--- config.mk ---
export PLATFORM = asap7
export DESIGN_NAME = io_pulse_stretcher_flat
export DESIGN_NICKNAME = d
export VERILOG_FILES = /design/src/rtl/io_pulse_stretcher_if.sv /design/src/rtl/io_pulse_stretcher.sv /design/src/flat_wrapper.sv
export SDC_FILE = /design/constraint.sdc
export NUM_CORES = 1
export LEC_CHECK = 0
export ABC_AREA = 1
export ABC_CLOCK_PERIOD_IN_PS = 720
export BUFFER_PORTS_ARGS = -buffer_cell BUFx2_ASAP7_75t_R
export CAP_MARGIN = 20
export CELL_PAD_IN_SITES_DETAIL_PLACEMENT = 2
export CELL_PAD_IN_SITES_GLOBAL_PLACEMENT = 2
export CORE_UTILIZATION = 32
export CORNER = WC
export DETAILED_ROUTE_END_ITERATION = 10
export GPL_ROUTABILITY_DRIVEN = 0
export MAX_ROUTING_LAYER = M5
export PLACE_DENSITY = 0.72
export SYNTH_ARGS = -nofsm -noshare
export SYNTH_HDL_FRONTEND = slang
export SYNTH_SLANG_ARGS = --single-unit
--- constraint.sdc ---
# times in ps, capacitances in fF
create_clock -name i_clk -period 720 [get_ports i_clk]
set_input_delay 36 -clock i_clk [delete_from_list [all_inputs] [get_ports i_clk]]
set_output_delay 36 -clock i_clk [all_outputs]
set_load 1 [all_outputs]
--- src/rtl/io_pulse_stretcher_if.sv ---
// io_pulse_stretcher_if
// Groups the event/pulse signals of io_pulse_stretcher.
//   i_trig     event request from core logic (one event per rising edge)
//   o_pin      stretched pulse towards the pad
//   o_busy     stretcher is emitting a pulse or its trailing gap
//   o_pending  queued events not yet emitted
//   i_ovf_clr  clears o_ovf              (only with IO_PULSE_OVF_EN)
//   o_ovf      sticky event-dropped flag (only with IO_PULSE_OVF_EN)
// Modports: master = core side, slave = stretcher side.
interface io_pulse_stretcher_if #(
    parameter int unsigned PARAM_PEND_W = 4
);
    logic                    i_trig;
    logic                    o_pin;
    logic                    o_busy;
    logic [PARAM_PEND_W-1:0] o_pending;
`ifdef IO_PULSE_OVF_EN
    logic                    i_ovf_clr;
    logic                    o_ovf;

    modport master (
        output i_trig,
        output i_ovf_clr,
        input  o_pin,
        input  o_busy,
        input  o_pending,
        input  o_ovf
    );

    modport slave (
        input  i_trig,
        input  i_ovf_clr,
        output o_pin,
        output o_busy,
        output o_pending,
        output o_ovf
    );
`else
    modport master (
        output i_trig,
        input  o_pin,
        input  o_busy,
        input  o_pending
    );

    modport slave (
        input  i_trig,
        output o_pin,
        output o_busy,
        output o_pending
    );
`endif
endinterface

--- src/rtl/io_pulse_stretcher.sv ---
// io_pulse_stretcher
// Converts single-cycle event strobes into pad-visible pulses with a guaranteed
// high time and a guaranteed low gap. Events arriving while a pulse is active
// are queued in a saturating counter and replayed back to back.
// Ports:
//   i_clk  system clock
//   i_rst  asynchronous, active-high reset
//   bus    io_pulse_stretcher_if.slave: i_trig in; o_pin, o_busy, o_pending out
//          (plus i_ovf_clr in, o_ovf out when IO_PULSE_OVF_EN is defined)
// Optional feature: define IO_PULSE_OVF_EN to get a sticky overflow flag that
// records events dropped at counter saturation.
module io_pulse_stretcher #(
    parameter int unsigned PARAM_FREQ    = 10000000,
    parameter int unsigned PARAM_HOLD_MS = 10,
    parameter int unsigned PARAM_GAP_MS  = 10,
    parameter int unsigned PARAM_PEND_W  = 4
) (
    input logic                 i_clk,
    input logic                 i_rst,
    io_pulse_stretcher_if.slave bus
);

    localparam int unsigned CycPerMs = PARAM_FREQ / 1000;
    localparam int unsigned HoldRaw  = CycPerMs * PARAM_HOLD_MS;
    localparam logic [31:0] HoldCyc  = (HoldRaw == 0) ? 32'd1 : HoldRaw;
    localparam logic [31:0] GapCyc   = CycPerMs * PARAM_GAP_MS;

    localparam logic [PARAM_PEND_W-1:0] PendMax = '1;
    localparam logic [PARAM_PEND_W-1:0] PendOne = PARAM_PEND_W'(1);

    typedef enum logic [1:0] {StIdle, StHold, StGap} state_e;

    state_e                  state_q, state_d;
    logic [31:0]             timer_q, timer_d;
    logic [PARAM_PEND_W-1:0] pend_q, pend_d;
    logic                    trig_d_q;
    logic                    pin_q;
    logic                    busy_q;
    logic                    ev;
    logic                    end_cycle;
    logic                    drop;

    always_comb begin
        ev        = bus.i_trig & ~trig_d_q;
        state_d   = state_q;
        timer_d   = timer_q;
        pend_d    = pend_q;
        end_cycle = 1'b0;
        drop      = 1'b0;

        unique case (state_q)
            StIdle: begin
                if (ev) begin
                    state_d = StHold;
                    timer_d = 32'd0;
                end
            end
            StHold: begin
                if (timer_q == HoldCyc - 32'd1) begin
                    if (GapCyc != 32'd0) begin
                        state_d = StGap;
                        timer_d = 32'd0;
                    end else begin
                        end_cycle = 1'b1;
                    end
                end else begin
                    timer_d = timer_q + 32'd1;
                end
            end
            StGap: begin
                if (timer_q == GapCyc - 32'd1) begin
                    end_cycle = 1'b1;
                end else begin
                    timer_d = timer_q + 32'd1;
                end
            end
            default: state_d = StIdle;
        endcase

        // Expiry decision: replay a queued event, or start on a coincident event
        // (counted then immediately dequeued), otherwise fall back to idle.
        if (end_cycle) begin
            if (pend_q != '0) begin
                state_d = StHold;
                timer_d = 32'd0;
                // A same-cycle event replaces the dequeued one, even when saturated.
                if (!ev) begin
                    pend_d = pend_q - PendOne;
                end
            end else if (ev) begin
                state_d = StHold;
                timer_d = 32'd0;
            end else begin
                state_d = StIdle;
            end
        end else if (ev && (state_q != StIdle)) begin
            if (pend_q != PendMax) begin
                pend_d = pend_q + PendOne;
            end else begin
                drop = 1'b1;
            end
        end
    end

    always_ff @(posedge i_clk or posedge i_rst) begin
        if (i_rst) begin
            state_q  <= StIdle;
            timer_q  <= 32'd0;
            pend_q   <= '0;
            trig_d_q <= 1'b0;
            pin_q    <= 1'b0;
            busy_q   <= 1'b0;
        end else begin
            state_q  <= state_d;
            timer_q  <= timer_d;
            pend_q   <= pend_d;
            trig_d_q <= bus.i_trig;
            // Outputs follow the next state so the pin rises on the event edge.
            pin_q    <= (state_d == StHold);
            busy_q   <= (state_d != StIdle);
        end
    end

    assign bus.o_pin     = pin_q;
    assign bus.o_busy    = busy_q;
    assign bus.o_pending = pend_q;

`ifdef IO_PULSE_OVF_EN
    logic ovf_q;

    // Set has priority over clear.
    always_ff @(posedge i_clk or posedge i_rst) begin
        if (i_rst) begin
            ovf_q <= 1'b0;
        end else begin
            ovf_q <= drop | (ovf_q & ~bus.i_ovf_clr);
        end
    end

    assign bus.o_ovf = ovf_q;
`else
    logic unused_drop;
    assign unused_drop = drop;
`endif

endmodule

--- src/flat_wrapper.sv ---
// flat-port wrapper written by rule: the top's interface ports become plain ports
module io_pulse_stretcher_flat 
#(
    parameter int unsigned PARAM_FREQ    = 10000000,
    parameter int unsigned PARAM_HOLD_MS = 10,
    parameter int unsigned PARAM_GAP_MS  = 10,
    parameter int unsigned PARAM_PEND_W  = 4
)
  (i_clk, i_rst, bus_i_trig, bus_o_pin, bus_o_busy, bus_o_pending);
  io_pulse_stretcher_if #(.PARAM_PEND_W(PARAM_PEND_W)) bus_i ();
  input logic i_clk;
  input logic i_rst;
  input wire logic [$bits(bus_i.i_trig)-1:0] bus_i_trig;
  output wire logic [$bits(bus_i.o_pin)-1:0] bus_o_pin;
  output wire logic [$bits(bus_i.o_busy)-1:0] bus_o_busy;
  output wire logic [$bits(bus_i.o_pending)-1:0] bus_o_pending;
  assign bus_i.i_trig = bus_i_trig;
  assign bus_o_pin = bus_i.o_pin;
  assign bus_o_busy = bus_i.o_busy;
  assign bus_o_pending = bus_i.o_pending;
  io_pulse_stretcher #(.PARAM_FREQ(PARAM_FREQ), .PARAM_HOLD_MS(PARAM_HOLD_MS), .PARAM_GAP_MS(PARAM_GAP_MS), .PARAM_PEND_W(PARAM_PEND_W)) u_core (.i_clk(i_clk), .i_rst(i_rst), .bus(bus_i));
endmodule
; Yosys cells after proc, flatten, opt, wreduce, memory -nomap -nowiden
; Index checks and enable logic that the tools add are counted.
; W data, S select, Z words.
[op_classes]
mux = 20
eq_ne = 7
n_bitwise = 2
n_addsub = 3
reduce_logical = 8
[ops]
columns = operator, count
row1 = $mux W32, 6
row2 = $pmux W32 S3, 1
row3 = $add A32 B1 Y32 const B, 1
row4 = $eq A32 B17 Y1 const B, 1
row5 = $mux W4, 5
row6 = $mux W2, 4
row7 = $reduce_bool A2 Y1, 4
row8 = $pmux W2 S3, 1
row9 = $add A4 B1 Y4 const B, 1
row10 = $eq A2 B1 Y1 const B, 2
row11 = $ne A2 B2 Y1 const B, 2
row12 = $ne A4 B4 Y1 const B, 1
row13 = $reduce_and A4 Y1, 1
row14 = $reduce_bool A4 Y1, 1
row15 = $sub A4 B1 Y4 const B, 1
row16 = $mux W1, 3
row17 = $eq A2 B2 Y1 const B, 1
row18 = $logic_not A2 Y1, 1
row19 = $and A1 B1 Y1, 1
row20 = $logic_and A1 B1 Y1, 1
row21 = $not A1 Y1, 1
[totals]
inputBits = 3
wordCells = 46
regBits = 41

; Longest topological paths before layout
; Gate-level depths: netlist (run 1).
[depth]
ltp_word = 7
depth_mapped = 12

; Worst setup path after synthesis (run 1)
; Ideal clock, no wire load.
[synth_timing]
path_type = register to register
from = reg u_core.timer_q[15]
to = reg u_core.pend_q[2], in the netlist u_core.bus.o_pending[2]
stages_incl_launch_ff = 13
path_buffers = 0
setup_time_ps = 36.4
arrival_time_ps = 486.1
t_required_ps = 683.6
path_slack_ps = 197.5
cell_sequence = DFFASRHQNx1 -> NOR2x2 -> INVx3 -> NOR2x1 -> NAND2x1 -> NOR2x2 -> NAND2x2 -> NOR2x2 -> FAx1 -> INVx1 -> XOR2x2 -> NOR3x1 -> NOR2x1
[synth_via]
elab_chain_len = 5
[synth_lines]
columns = item, line_no
row1 = start: declaration, io_pulse_stretcher.sv:34  ; logic [31:0] timer_q, timer_d;
row2 = start signal: assignment, io_pulse_stretcher.sv:115  ; timer_q <= timer_d;
row3 = $eq A32 B17 Y1 *, io_pulse_stretcher.sv:71  ; if (timer_q == GapCyc - 32'd1) begin
row4 = $mux W1 *, io_pulse_stretcher.sv:71
row5 = $mux W1 *, io_pulse_stretcher.sv:51  ; unique case (state_q)
row6 = $ne A2 B2 Y1 (no line) / $reduce_bool A2 Y1 (equally long branches), n/a
row7 = $reduce_and A4 Y1 (no line), n/a
row8 = end signal: assignment, io_pulse_stretcher.sv:116  ; pend_q <= pend_d;
row9 = end: declaration, io_pulse_stretcher.sv:35  ; logic [PARAM_PEND_W-1:0] pend_q, pend_d;
; Every way passes the cells marked *; elsewhere a longest branch is shown, timed or not.
; A chain may end at the register's enable or synchronous reset.

; Worst setup path after layout (run 1)
; Ends and elaborated chain as after synthesis.

==> results of run 1 <==
-- stage by stage --
step / instance area (µm²) / setup slack [ps]
detailed placement: 51.5 / 158
global placement: 51.5 / 174
global route: 52.7 / 130
floorplan: 48.8 / 197
finish: 52.7 / 153
CTS: 52.7 / 153
-- registers in the layout, summed over array words and instances, names as in the netlist --
name / count
u_core.bus.o_busy: 1
u_core.bus.o_pending: 4
u_core.state_q: 2
u_core.timer_q: 32
u_core.trig_d_q: 1
-- what timing repair did --
item / in CTS / in global routing
setup endpoints to repair: 0 / 0
setup buffers: 0 / 0
hold buffers: 4 / 0
endpoints found under the hold margin: 20 / 0
-- cells in the final DEF, fill, tap and decap left out, types with 6 or more instances in the layout --
cell type    Yosys  routed
TIEHIx1          1      40
AO21x1          16      16
OA21x2           8       8
AND3x1          32      32
NOR3x1           7       7
DFFASRHQNx1     40      40
OAI21x1          8       8
NAND2x1         52      52
NAND3x1          7       7
AOI21x1         16      16
NOR2x2           6       6
NOR2x1          60      60
AND2x2          27      27
NAND2x2          6       6
INVx1           50      49
BUFx2            1      16
-- worst min-delay path: cells and delay by family --
family | cells | cell delay (ps)
buf+inv | 3 | 124
-- synthesized netlist by cell type, types with 3 or more instances --
master	count	area share [%]
AOI211x1	3	1.1
AND3x1	32	5.9
NAND3x1	7	2.4
NAND2x2	6	1.9
DFFASRHQNx1	40	32
XOR2x2	5	1.7
INVx1	50	4.6
OA21x2	8	1.7
NOR2x1	60	11
AND2x2	27	5.0
AOI22x1	4	1.2
NOR3x1	7	2.4
OR3x1	5	0.93
AND2x4	3	0.93
BUFx6f	4	1.2
OAI22x1	4	1.2
OAI21x1	8	2.0
NOR2x2	6	1.9
INVx2	4	0.49
AOI21x1	16	4.0
NAND2x1	52	9.7
AO21x1	16	3.0
-- metal layers --
layer | GRT usage (%) | share of wire, % | up-vias
M7 | - | 0 | -
M1 | - | - | 1281
M3 | 16.0 | 53 | 86
M2 | 16.1 | 42 | 1908
M6 | - | 0 | 0
M5 | 1.85 | 1.5 | 0
M4 | 1.17 | 3.2 | 11
-- worst max-delay path by stage --
stage / from / end
final: u_core.timer_q[15]$_DFF_PP0_ / u_core.bus.o_pending[2]$_DFFE_PP0P_
after global routing: u_core.timer_q[15]$_DFF_PP0_ / u_core.bus.o_pending[2]$_DFFE_PP0P_
after CTS: u_core.timer_q[15]$_DFF_PP0_ / u_core.bus.o_pending[2]$_DFFE_PP0P_
after detailed placement: u_core.timer_q[15]$_DFF_PP0_ / u_core.bus.o_pending[2]$_DFFE_PP0P_
after global placement: u_core.timer_q[15]$_DFF_PP0_ / u_core.bus.o_pending[2]$_DFFE_PP0P_
after floorplan: u_core.timer_q[15]$_DFF_PP0_ / u_core.bus.o_pending[2]$_DFFE_PP0P_
-- area by class of cell --
cell class | count | share of cell area (%)
flip-flops and latches | 40 | 28.8
well taps | 88 | 4.87
repair buffers | 16 | 2.35
tie cells | 40 | 3.32
clock inverters | 1 | 0.138
multi-input cells | 278 | 54.1
clock buffers | 7 | 1.49
inverters | 56 | 4.95
-- report_power, final --
part           total [W]  switching [W]  internal, W  leakage (nW)
combinational  0.0000250      0.0000145   0.00000998           486
clock          0.0000343      0.0000183    0.0000159          14.5
sequential     0.0000460     0.00000304    0.0000428           101
total           0.000105      0.0000359    0.0000687           602
-- cell families (layout without fill, tap and decap cells) --
logic type / Yosys count / after routing / synth area share [%]
AOI/OAI and AO/OA: 62 / 62 / 15.0
other: 1 / 40 / 0.0928
xor gates and xnor gates: 5 / 5 / 1.70
DFF: 40 / 40 / 32.2
and+or+nand+nor: 210 / 210 / 43.3
adders and majority gates: 1 / 1 / 0.433
buffers and inverters: 63 / 80 / 7.27
==> impl_results.rst, run 1 <==
.. list-table::
   :header-rows: 1

   * - Metric
     - Value
   * - Post-cts repair resize count
     - 0
   * - Seq/Total Area, Yosys
     - 32.2%
   * - Wire per inst
     - 2.08 µm
   * - Top Family by Delay on Critical Path
     - simple AND/OR/NAND/NOR gates
   * - Total power of the final layout
     - 0.000105 W
   * - Vias per Instance
     - 6.25
   * - Netlist Area Pre-Place
     - 47.1 µm²
   * - Total placed cells including tap cells
     - 514
   * - DRC violation count after routing
     - 0
   * - Slew Limit Headroom
     - 37.9%
   * - Yosys warnings
     - 1
   * - Area of the die
     - 200 µm²
   * - Worst path depth
     - 12
   * - Worst hold-check path type
     - in -> async
   * - Routed length on M4
     - 35 µm
   * - Count of maximum capacitance violations
     - 0
   * - Number of global-route vias before repair
     - 3,351
   * - WHS
     - roughly 17 ps
   * - Number of port buffers
     - 8
   * - Clock Pin Slew Worst Setup and Hold Paths
     - 39 ps
   * - Pwr Density
     - around 2000 nW/µm²
   * - Number of core rows
     - 44
   * - Setup slack of the worst register-to-register path
     - 153 ps
   * - Max Clock Skew
     - between 6 and 7 ps
   * - Number of diodes
     - 0
   * - Crit Path Class
     - reg -> reg
   * - Number of distinct standard cells referenced by the synthesized netlist
     - 34
   * - Layout overhead on the synthesized area
     - 11.8%
   * - Detailed Routing Iterations Pass 1
     - 3
   * - Cell repeated most along the worst path
     - NOR2x2
   * - Area of all sequential standard cells
     - 15.2 µm²
   * - Req. time, crit path
     - around 800 ps
   * - Ys flop type
     - DFFASRHQNx1
   * - Cells along the critical path
     - NOR2x2, INVx3, NOR2x1, NAND2x1, NOR2x2, NAND2x2, NOR2x2, FAx1, INVx1, XOR2x2, NOR3x1, NOR2x1
   * - Final Hold Fails
     - 0
   * - Cell count after synthesis
     - 382
   * - Result of the run
     - finished clean
   * - Clock latency on the worst-skew pair
     - 85 ps
   * - Highest attainable clock frequency
     - between 1500 and 2000 MHz
   * - Fill cell count
     - 884
   * - Number of cells in the finished layout apart from fillers
     - 526
   * - Total clock buffers created by CTS
     - 5
   * - DRC marker count from the first detailed-route iteration
     - 70
   * - Critical Path Sink Type
     - flop
   * - Number of slew-limit violations in the final report
     - 0
   * - Multi-input gate area
     - 28.5 µm²
   * - Top-level I/O count
     - 9
   * - Setup TNS
     - 0 ps
   * - M3 Wirelength
     - 583 µm
   * - Slew at the pin closest to its max-slew limit
     - 199 ps
   * - Number of buffer and inverter stages on the critical path
     - 2
   * - Worst setup SP type
     - flop
   * - Data arrival time of the critical path
     - 624 ps
   * - Depth of the CTS H-tree
     - 2
   * - M2 wire length
     - between 400 and 500 µm
   * - Fraction of registers with async set or reset after synthesis
     - between 90% and 100%
   * - Global-route wire length before repair
     - 1760 µm
   * - Die extent in y
     - between 10 and 15 µm
   * - Final HPWL from detailed placement
     - ~870 µm
   * - IR drop worst, VDD
     - between 0.6 and 0.7 mV
   * - Mapped Avg Cell Area
     - 0.123 µm²
   * - Via total after detailed routing
     - 3,286
   * - Crit Path Max Fanout
     - 8
   * - Std-Cell Core Area
     - 144 µm²
   * - Final net count
     - 441
   * - GRT Resource Usage Total
     - 9.48%
   * - Master cell of the clock root buffer
     - BUFx4
   * - Max Buffers Root-to-Sink
     - 2
   * - DRT Wirelength
     - roughly 1100 µm
   * - Maximum number of pins on one net before global-route repair
     - 27
   * - Ratio of final minimum period to clock period
     - 78.7%
   * - Residual antenna-violating net count after detailed routing
     - 0
   * - Terminus of the critical flop-to-flop path
     - u_core.bus.o_pending[2]$_DFFE_PP0P_
   * - Grt ovf
     - 0
   * - Longest individual stage delay on the worst path
     - 130 ps
   * - Clock tree from TritonCTS
     - built
   * - Leak Pwr
     - around 600 nW
   * - Setup repair after global routing missed its margin
     - no
   * - Starting utilization of the core area
     - 32.8%
   * - Setup violations, final
     - 0
   * - Synthesized flop and latch total
     - 40
   * - Startpoint of the worst-slack reg-to-reg timing path
     - u_core.timer_q[15]$_DFF_PP0_
   * - Width of the die
     - about 14 µm
   * - Total clock sinks
     - 40
   * - Final design utilization
     - 36.7%
   * - Minimum clock period
     - 567 ps
   * - Fraction of final layout cells sized beyond drive strength 1
     - approximately 21%
   * - Crit-path slowest cell
     - DFFASRHQNx1
   * - Logic depth of the worst register-to-register path
     - 12
Note: power is estimated with default switching activity, not from simulation.
==> run 2, diff against run 1 <==
- ABC_AREA: 1 -> 0
- ABC_CLOCK_PERIOD_IN_PS: 720 -> 540
- clock period: 720 -> 540 ps (I/O delays scaled with it)
==> impl_results.rst, run 2 <==
.. list-table::
   :header-rows: 1

   * - Metric
     - Value
   * - Detailed Routing Iterations Pass 1
     - 3
   * - Longest individual stage delay on the worst path
     - 102 ps
   * - Crit Path Max Fanout
     - 4
   * - Synthesized flop and latch total
     - 40
   * - Part of the total power dissipated in combinational logic
     - 19.1%
   * - Result of the run
     - finished clean
   * - Max Buffers Root-to-Sink
     - 2
   * - Maximum number of pins on one net before global-route repair
     - 28
   * - Top cells by area in the synthesized netlist
     - DFFASRHQNx1 39%, AO21x1 5.8%, INVx1 5.2%
   * - Relative contribution of the clock network to total power
     - a little under two fifths
   * - Number of distinct standard cells referenced by the synthesized netlist
     - 34
   * - Compound-cell area share of the yosys netlist
     - 17.6%
   * - Simple-gate portion of the synthesized area
     - 32.6%
   * - Crit Path Class
     - reg -> reg
   * - Final Hold Fails
     - 0
   * - Final HPWL from detailed placement
     - 754 µm
   * - Synthesized-area fraction occupied by xor and xnor cells
     - 1.65%
   * - Logic depth of the worst register-to-register path
     - 6
   * - Cell repeated most along the worst path
     - OR5x2
   * - Main combinational cell family by area after synthesis
     - simple AND/OR/NAND/NOR gates
   * - Number of diodes
     - 0
   * - DRC marker count from the first detailed-route iteration
     - 58
   * - Fraction of final layout cells sized beyond drive strength 1
     - between 30% and 40%
   * - Leak Pwr
     - roughly 560 nW
   * - Residual antenna-violating net count after detailed routing
     - 0
   * - Commonest non-fill, non-tap cells in the layout
     - 54 x BUFx2, 45 x INVx1, 40 x DFFASRHQNx1, 40 x TIEHIx1, 26 x AO21x1
   * - Yosys top cell by area
     - DFFASRHQNx1
   * - Most frequent cells after synthesis
     - 46 x INVx1, 40 x DFFASRHQNx1, 26 x AO21x1
   * - Layout overhead on the synthesized area
     - 19.5%
   * - Vias per Instance
     - about 6.5
   * - Total clock buffers created by CTS
     - 5
   * - Clock tree from TritonCTS
     - built
   * - Leading cell type by number of instances after synthesis
     - INVx1
   * - Master cell of the clock root buffer
     - BUFx4
   * - WHS
     - between 10 and 15 ps
   * - DRT Wirelength
     - 957 µm
   * - Design internal power
     - ~0.000080 W
   * - Fill cell count
     - 777
   * - Via total after detailed routing
     - 3,060
   * - Minimum clock period
     - 530 ps
   * - Mapped Avg Cell Area
     - 0.127 µm²
   * - Final design utilization
     - 39.3%
   * - Highest attainable clock frequency
     - 1890 MHz
   * - Depth of the CTS H-tree
     - 2
   * - Max FFs per register
     - 32
   * - Setup violations, final
     - 0
   * - Switching power
     - 0.0000383 W
   * - Switching part of the total
     - 32.3%
   * - Slew at the pin closest to its max-slew limit
     - 192 ps
   * - DRC violation count after routing
     - 0
   * - Cells along the critical path
     - OR5x2, OR5x1, OR5x2, OR3x1, OA211x2, AO21x2
   * - Area of the die
     - 170 µm²
   * - Number of global-route vias before repair
     - a little over 3,000
   * - Count of maximum capacitance violations
     - 0
   * - Total clock sinks
     - 40
   * - Grt ovf
     - 0
   * - Yosys warnings
     - 1
   * - IR drop worst, VDD
     - 1.75 mV
   * - Setup repair after global routing missed its margin
     - no
   * - Clock Pin Slew Worst Setup and Hold Paths
     - roughly 37 ps
   * - Data arrival time of the critical path
     - 607 ps
   * - Width of the die
     - 13.0 µm
   * - Req. time, crit path
     - just over 600 ps
   * - Number of slew-limit violations in the final report
     - 0
   * - Ratio of final minimum period to clock period
     - 98.1%
   * - Netlist Area Pre-Place
     - 38.9 µm²
   * - GRT Resource Usage Total
     - 9.30%
   * - Worst setup SP type
     - flop
   * - Worst hold-check path type
     - in -> async
   * - Largest Register
     - u_core.timer_q
   * - Crit-path slowest cell
     - OR5x2
   * - Top cell type's share of synthesized area
     - 38.9%
   * - Cell count after synthesis
     - 307
   * - Number of port buffers
     - 8
   * - Ys flop type
     - DFFASRHQNx1
   * - Seq/Total Area, Yosys
     - 38.9%
   * - Die extent in y
     - 13.0 µm
   * - Number of core rows
     - 40
   * - Fraction of registers with async set or reset after synthesis
     - 100%
   * - Clock latency on the worst-skew pair
     - 83 ps
   * - Total power of the final layout
     - 0.000119 W
   * - Starting utilization of the core area
     - 32.9%
   * - Slew Limit Headroom
     - 40.0%
   * - Final net count
     - ~400
   * - Wire per inst
     - 2.03 µm
   * - Critical Path Sink Type
     - flop
   * - Std-Cell Core Area
     - 118 µm²
   * - Sequential cell fraction of total power
     - 43.6%
   * - Max Clock Skew
     - between 7 and 8 ps
   * - Pwr Density
     - 2550 nW/µm²
   * - Top-level I/O count
     - 9
   * - Global-route wire length before repair
     - 1510 µm
   * - Arithmetic-cell share of the synthesized area counting full adders, half adders and majority gates
     - 0.524%
   * - Leading cell type in the layout, fill and taps excluded
     - BUFx2
[run 2: cell count changes in the layout (fill, tap and decap cells not counted), moves of 12 or more]
cell / before / now
AOI21x1: 16 / 1
NAND2x1: 52 / 11
BUFx2: 16 / 54
NOR2x1: 60 / 22
OA211x2: 1 / 15
AND4x1: 0 / 12
AND3x1: 32 / 19
[run 2: area by class of cell]
cell class              instances  area, µm²  share of cell area (%)
multi-input cells             203       20.4                    43.8
flip-flops and latches         40       15.2                    32.6
repair buffers                 55       4.04                    8.68
well taps                      80       2.33                    5.01
inverters                      46       2.03                    4.35
tie cells                      40       1.75                    3.76
clock buffers                   7      0.787                    1.69
clock inverters                 1     0.0729                   0.157
[run 2: worst max-delay path: cells and delay by family (launching register included)]
kind | cells | cell delay (ps)
compound gates | 2 | 93
flops | 1 | 101
simple gates | 4 | 332
[run 2: cells by family after synthesis]
group | Yosys count
buffers and inverters | 63
adders and majority gates | 1
DFF | 40
xor gates and xnor gates | 4
AOI/OAI and AO/OA | 65
and+or+nand+nor | 133
other | 1
[run 2: stage by stage]
step                setup slack (ps)  cell area, µm²  instances  setup TNS, ps
global route                   0.936            46.6        472              0
finish                          10.4            46.6        472              0
CTS                             1.74            46.2        467              0
global placement                2.61            45.0        454              0
floorplan                      -18.8            40.7        346          -37.8
detailed placement             -4.17            45.0        454          -4.17
[run 2: what timing repair did]
item                                    4_1_cts  5_1_grt
resized for setup                             0        0
pin swaps                                     0        4
endpoints found under the hold margin        27        0
endpoints found under the setup margin        1        4
hold buffers                                  4        0
setup buffers                                 1        5
[run 2: worst paths after layout]
path,startpoint,end,slack (ps)
setup / recovery,u_core.timer_q[2]$_DFF_PP0_,u_core.timer_q[31]$_DFF_PP0_,10
max in group asynchronous,i_rst,u_core.bus.o_pending[1]$_DFFE_PP0P_,380
setup reg to reg,u_core.timer_q[2]$_DFF_PP0_,u_core.timer_q[31]$_DFF_PP0_,10
min in group i_clk,bus_i_trig,u_core.trig_d_q$_DFF_PP0_,25
hold / removal,i_rst,u_core.timer_q[26]$_DFF_PP0_,12
hold reg to reg,u_core.bus.o_pending[3]$_DFFE_PP0P_,u_core.bus.o_pending[3]$_DFFE_PP0P_,95
[run 2: power groups by stage]
stage	combinational, W	clock [W]	sequential [W]
after detailed placement	0.0000226	0	0.0000530
after floorplan	0.0000177	0	0.0000523
after global routing	0.0000244	0.0000476	0.0000520
after CTS	0.0000229	0.0000453	0.0000518
after global placement	0.0000222	0	0.0000529
final	0.0000226	0.0000442	0.0000517
[run 2: metal layers]
metal / wire length, µm / GRT usage (%) / share of wire [%]
M3: 488 / 14.8 / 51
M5: 13 / 1.06 / 1.4
M6: 0 / - / 0
M7: 0 / - / 0
M2: 413 / 17.3 / 43
M4: 41 / 1.36 / 4.3
==> run 3, diff against run 2 <==
- ABC_CLOCK_PERIOD_IN_PS: 540 -> 530
- CORE_MARGIN: unset -> 1.2
- clock period: 540 -> 530 ps (I/O delays scaled with it)
==> impl_results.rst, run 3 (same netlist as run 2, synthesis figures left out) <==
.. list-table::
   :header-rows: 1

   * - Metric
     - Value
   * - Crit-path slowest cell
     - OR5x2
   * - Depth of the CTS H-tree
     - 2
   * - Leak Pwr
     - ~580 nW
   * - Setup TNS
     - 0 ps
   * - Number of slew-limit violations in the final report
     - 0
   * - Terminus of the critical flop-to-flop path
     - u_core.timer_q[31]$_DFF_PP0_
   * - GRT Resource Usage Total
     - 8.91%
   * - Commonest non-fill, non-tap cells in the layout
     - 57 x BUFx2, 45 x INVx1, 40 x DFFASRHQNx1, 40 x TIEHIx1, 26 x AO21x1
   * - Logic depth of the worst register-to-register path
     - 6
   * - Longest individual stage delay on the worst path
     - 100 ps
   * - Final net count
     - around 400
   * - Top-level I/O count
     - 9
   * - Cells along the critical path
     - OR5x2, OR5x1, OR5x2, OR3x1, OA211x2, AO21x2
   * - Detailed Routing Iterations Pass 1
     - 4
   * - Std-Cell Core Area
     - 118 µm²
   * - DRC violation count after routing
     - 0
   * - Top Family by Delay on Critical Path
     - simple AND/OR/NAND/NOR gates
   * - Number of port buffers
     - 8
   * - Number of diodes
     - 0
   * - DRT Wirelength
     - 1010 µm
   * - Total placed cells including tap cells
     - 463
   * - Crit Path Max Fanout
     - 4
   * - Residual antenna-violating net count after detailed routing
     - 0
   * - Final Hold Fails
     - 0
   * - Slew Limit Headroom
     - 28.0%
   * - DRC marker count from the first detailed-route iteration
     - approximately 110
   * - Setup violations, final
     - 0
   * - Clock tree from TritonCTS
     - built
   * - Worst hold-check path type
     - in -> async
   * - Minimum clock period
     - ~530 ps
   * - Req. time, crit path
     - 608 ps
   * - Worst setup SP type
     - flop
   * - Count of maximum capacitance violations
     - 0
   * - Worst path depth
     - 6
   * - Clock Pin Slew Worst Setup and Hold Paths
     - 40 ps
   * - IR drop worst, VDD
     - 1.35 mV
   * - Total clock buffers created by CTS
     - 5
   * - Area of the die
     - 180 µm²
   * - Width of the die
     - 13.4 µm
   * - End of the critical path
     - u_core.timer_q[31]$_DFF_PP0_
   * - Area of all sequential standard cells
     - around 15 µm²
   * - Max Buffers Root-to-Sink
     - 2
   * - Maximum number of pins on one net before global-route repair
     - 33
   * - Result of the run
     - finished clean
   * - Global-route wire length before repair
     - around 1600 µm
   * - Via total after detailed routing
     - ~3,100
   * - Leading cell type in the layout, fill and taps excluded
     - BUFx2
   * - Highest attainable clock frequency
     - 1890 MHz
   * - Setup repair after global routing missed its margin
     - yes
   * - Number of buffer and inverter stages on the critical path
     - 0
   * - Max FFs per register
     - 32
   * - Slew at the pin closest to its max-slew limit
     - approximately 230 ps
   * - Vias per Instance
     - 6.53
   * - Cell repeated most along the worst path
     - OR5x2
   * - Final HPWL from detailed placement
     - 777 µm
   * - Max Clock Skew
     - ~7.1 ps
   * - Wire per inst
     - 2.10 µm
   * - Number of cells in the finished layout apart from fillers
     - 481
   * - Master cell of the clock root buffer
     - BUFx4
   * - Total clock sinks
     - 40
   * - Number of global-route vias before repair
     - roughly 3,100
   * - Clock latency on the worst-skew pair
     - 84 ps
   * - Final design utilization
     - 40.1%
   * - Starting utilization of the core area
     - 32.9%
   * - Startpoint of the worst-slack reg-to-reg timing path
     - u_core.timer_q[4]$_DFF_PP0_
   * - Layout overhead on the synthesized area
     - 21.9%
   * - Data arrival time of the critical path
     - 606 ps
   * - Die extent in y
     - 13.4 µm
   * - Number of core rows
     - 40
   * - Startpoint of the worst setup timing path
     - u_core.timer_q[4]$_DFF_PP0_
   * - Largest Register
     - u_core.timer_q
   * - Grt ovf
     - 0
   * - Ratio of final minimum period to clock period
     - 99.6%
   * - Fill cell count
     - around 800
   * - Fraction of final layout cells sized beyond drive strength 1
     - 33.9%
   * - Pwr Density
     - 2640 nW/µm²
   * - Multi-input gate area
     - ~20 µm²
   * - Setup slack of the worst register-to-register path
     - 2 ps
   * - Critical Path Sink Type
     - flop
   * - Crit Path Class
     - reg -> reg
run 3: changes by cell type in the layout (fill, tap and decap cells not counted), sizes merged:
cell / before / now
BUF: 62 / 71
run 3: worst min-delay path by stage:
stage	from	endpoint	slack, ps	cells after the start
2_1_floorplan	bus_i_trig	u_core.trig_d_q$_DFF_PP0_	8	0
4_1_cts	i_rst	u_core.timer_q[22]$_DFF_PP0_	22	3
5_1_grt	bus_i_trig	u_core.trig_d_q$_DFF_PP0_	21	4
6_report	i_rst	u_core.timer_q[22]$_DFF_PP0_	19	3
3_5_place_dp	bus_i_trig	u_core.trig_d_q$_DFF_PP0_	39	1
3_3_place_gp	bus_i_trig	u_core.trig_d_q$_DFF_PP0_	38	1
run 3: layout make-up:
type	count	share of cell area (%)
Tie cell	40	3.69
Clock inverter	1	0.154
Multi-Input combinational cell	203	43.2
Inverter	46	4.27
Sequential cell	40	31.9
Tap cell	80	4.91
Timing Repair Buffer	64	10.0
Clock buffer	7	1.81
run 3: report_power, final:
group	switching, W	internal (W)
registers	0.00000380	0.0000487
clock network	0.0000242	0.0000239
logic	0.0000123	0.0000118
total	0.0000403	0.0000843
run 3: what timing repair did:
| action | CTS | global route |
|---|---|---|
| cloned | 0 | 0 |
| hold buffers | 4 | 0 |
| pin swaps | 8 | 4 |
| endpoints found under the setup margin | 5 | 8 |
| setup buffers | 4 | 2 |
| gates resized for setup | 0 | 2 |
| endpoints found under the hold margin | 22 | 0 |
run 3: per-layer routing:
metal / part of all wire [%] / global-route usage, % / up-vias / routed length, µm
M1: - / - / 1211 / -
M2: 41 / 15.2 / 1836 / 416
M3: 53 / 15.0 / 76 / 535
M4: 3.9 / 1.36 / 16 / 39
M5: 1.6 / 1.31 / 0 / 16
M6: 0 / - / 0 / 0
M7: 0 / - / - / 0
run 3: worst register-to-register path, stage by stage (launching register included):
cell and delay [ps]:
DFFASRHQNx1 99, OR5x2 100, OR5x1 86, OR5x2 84, OR3x1 60, OA211x2 54
AO21x2 39
run 3: per-stage QoR:
step | hold slack, ps | cell area, µm² | power [W] | setup slack (ps)
4_1_cts | 22.0 | 47.2 | 0.000125 | 0.978
3_3_place_gp | 37.9 | 45.7 | 0.0000768 | -2.91
6_report | 18.5 | 47.5 | 0.000125 | 2.29
2_1_floorplan | 7.64 | 40.7 | 0.0000713 | -28.8
3_5_place_dp | 38.9 | 45.7 | 0.0000770 | -8.57
5_1_grt | 21.4 | 47.5 | 0.000130 | -8.31
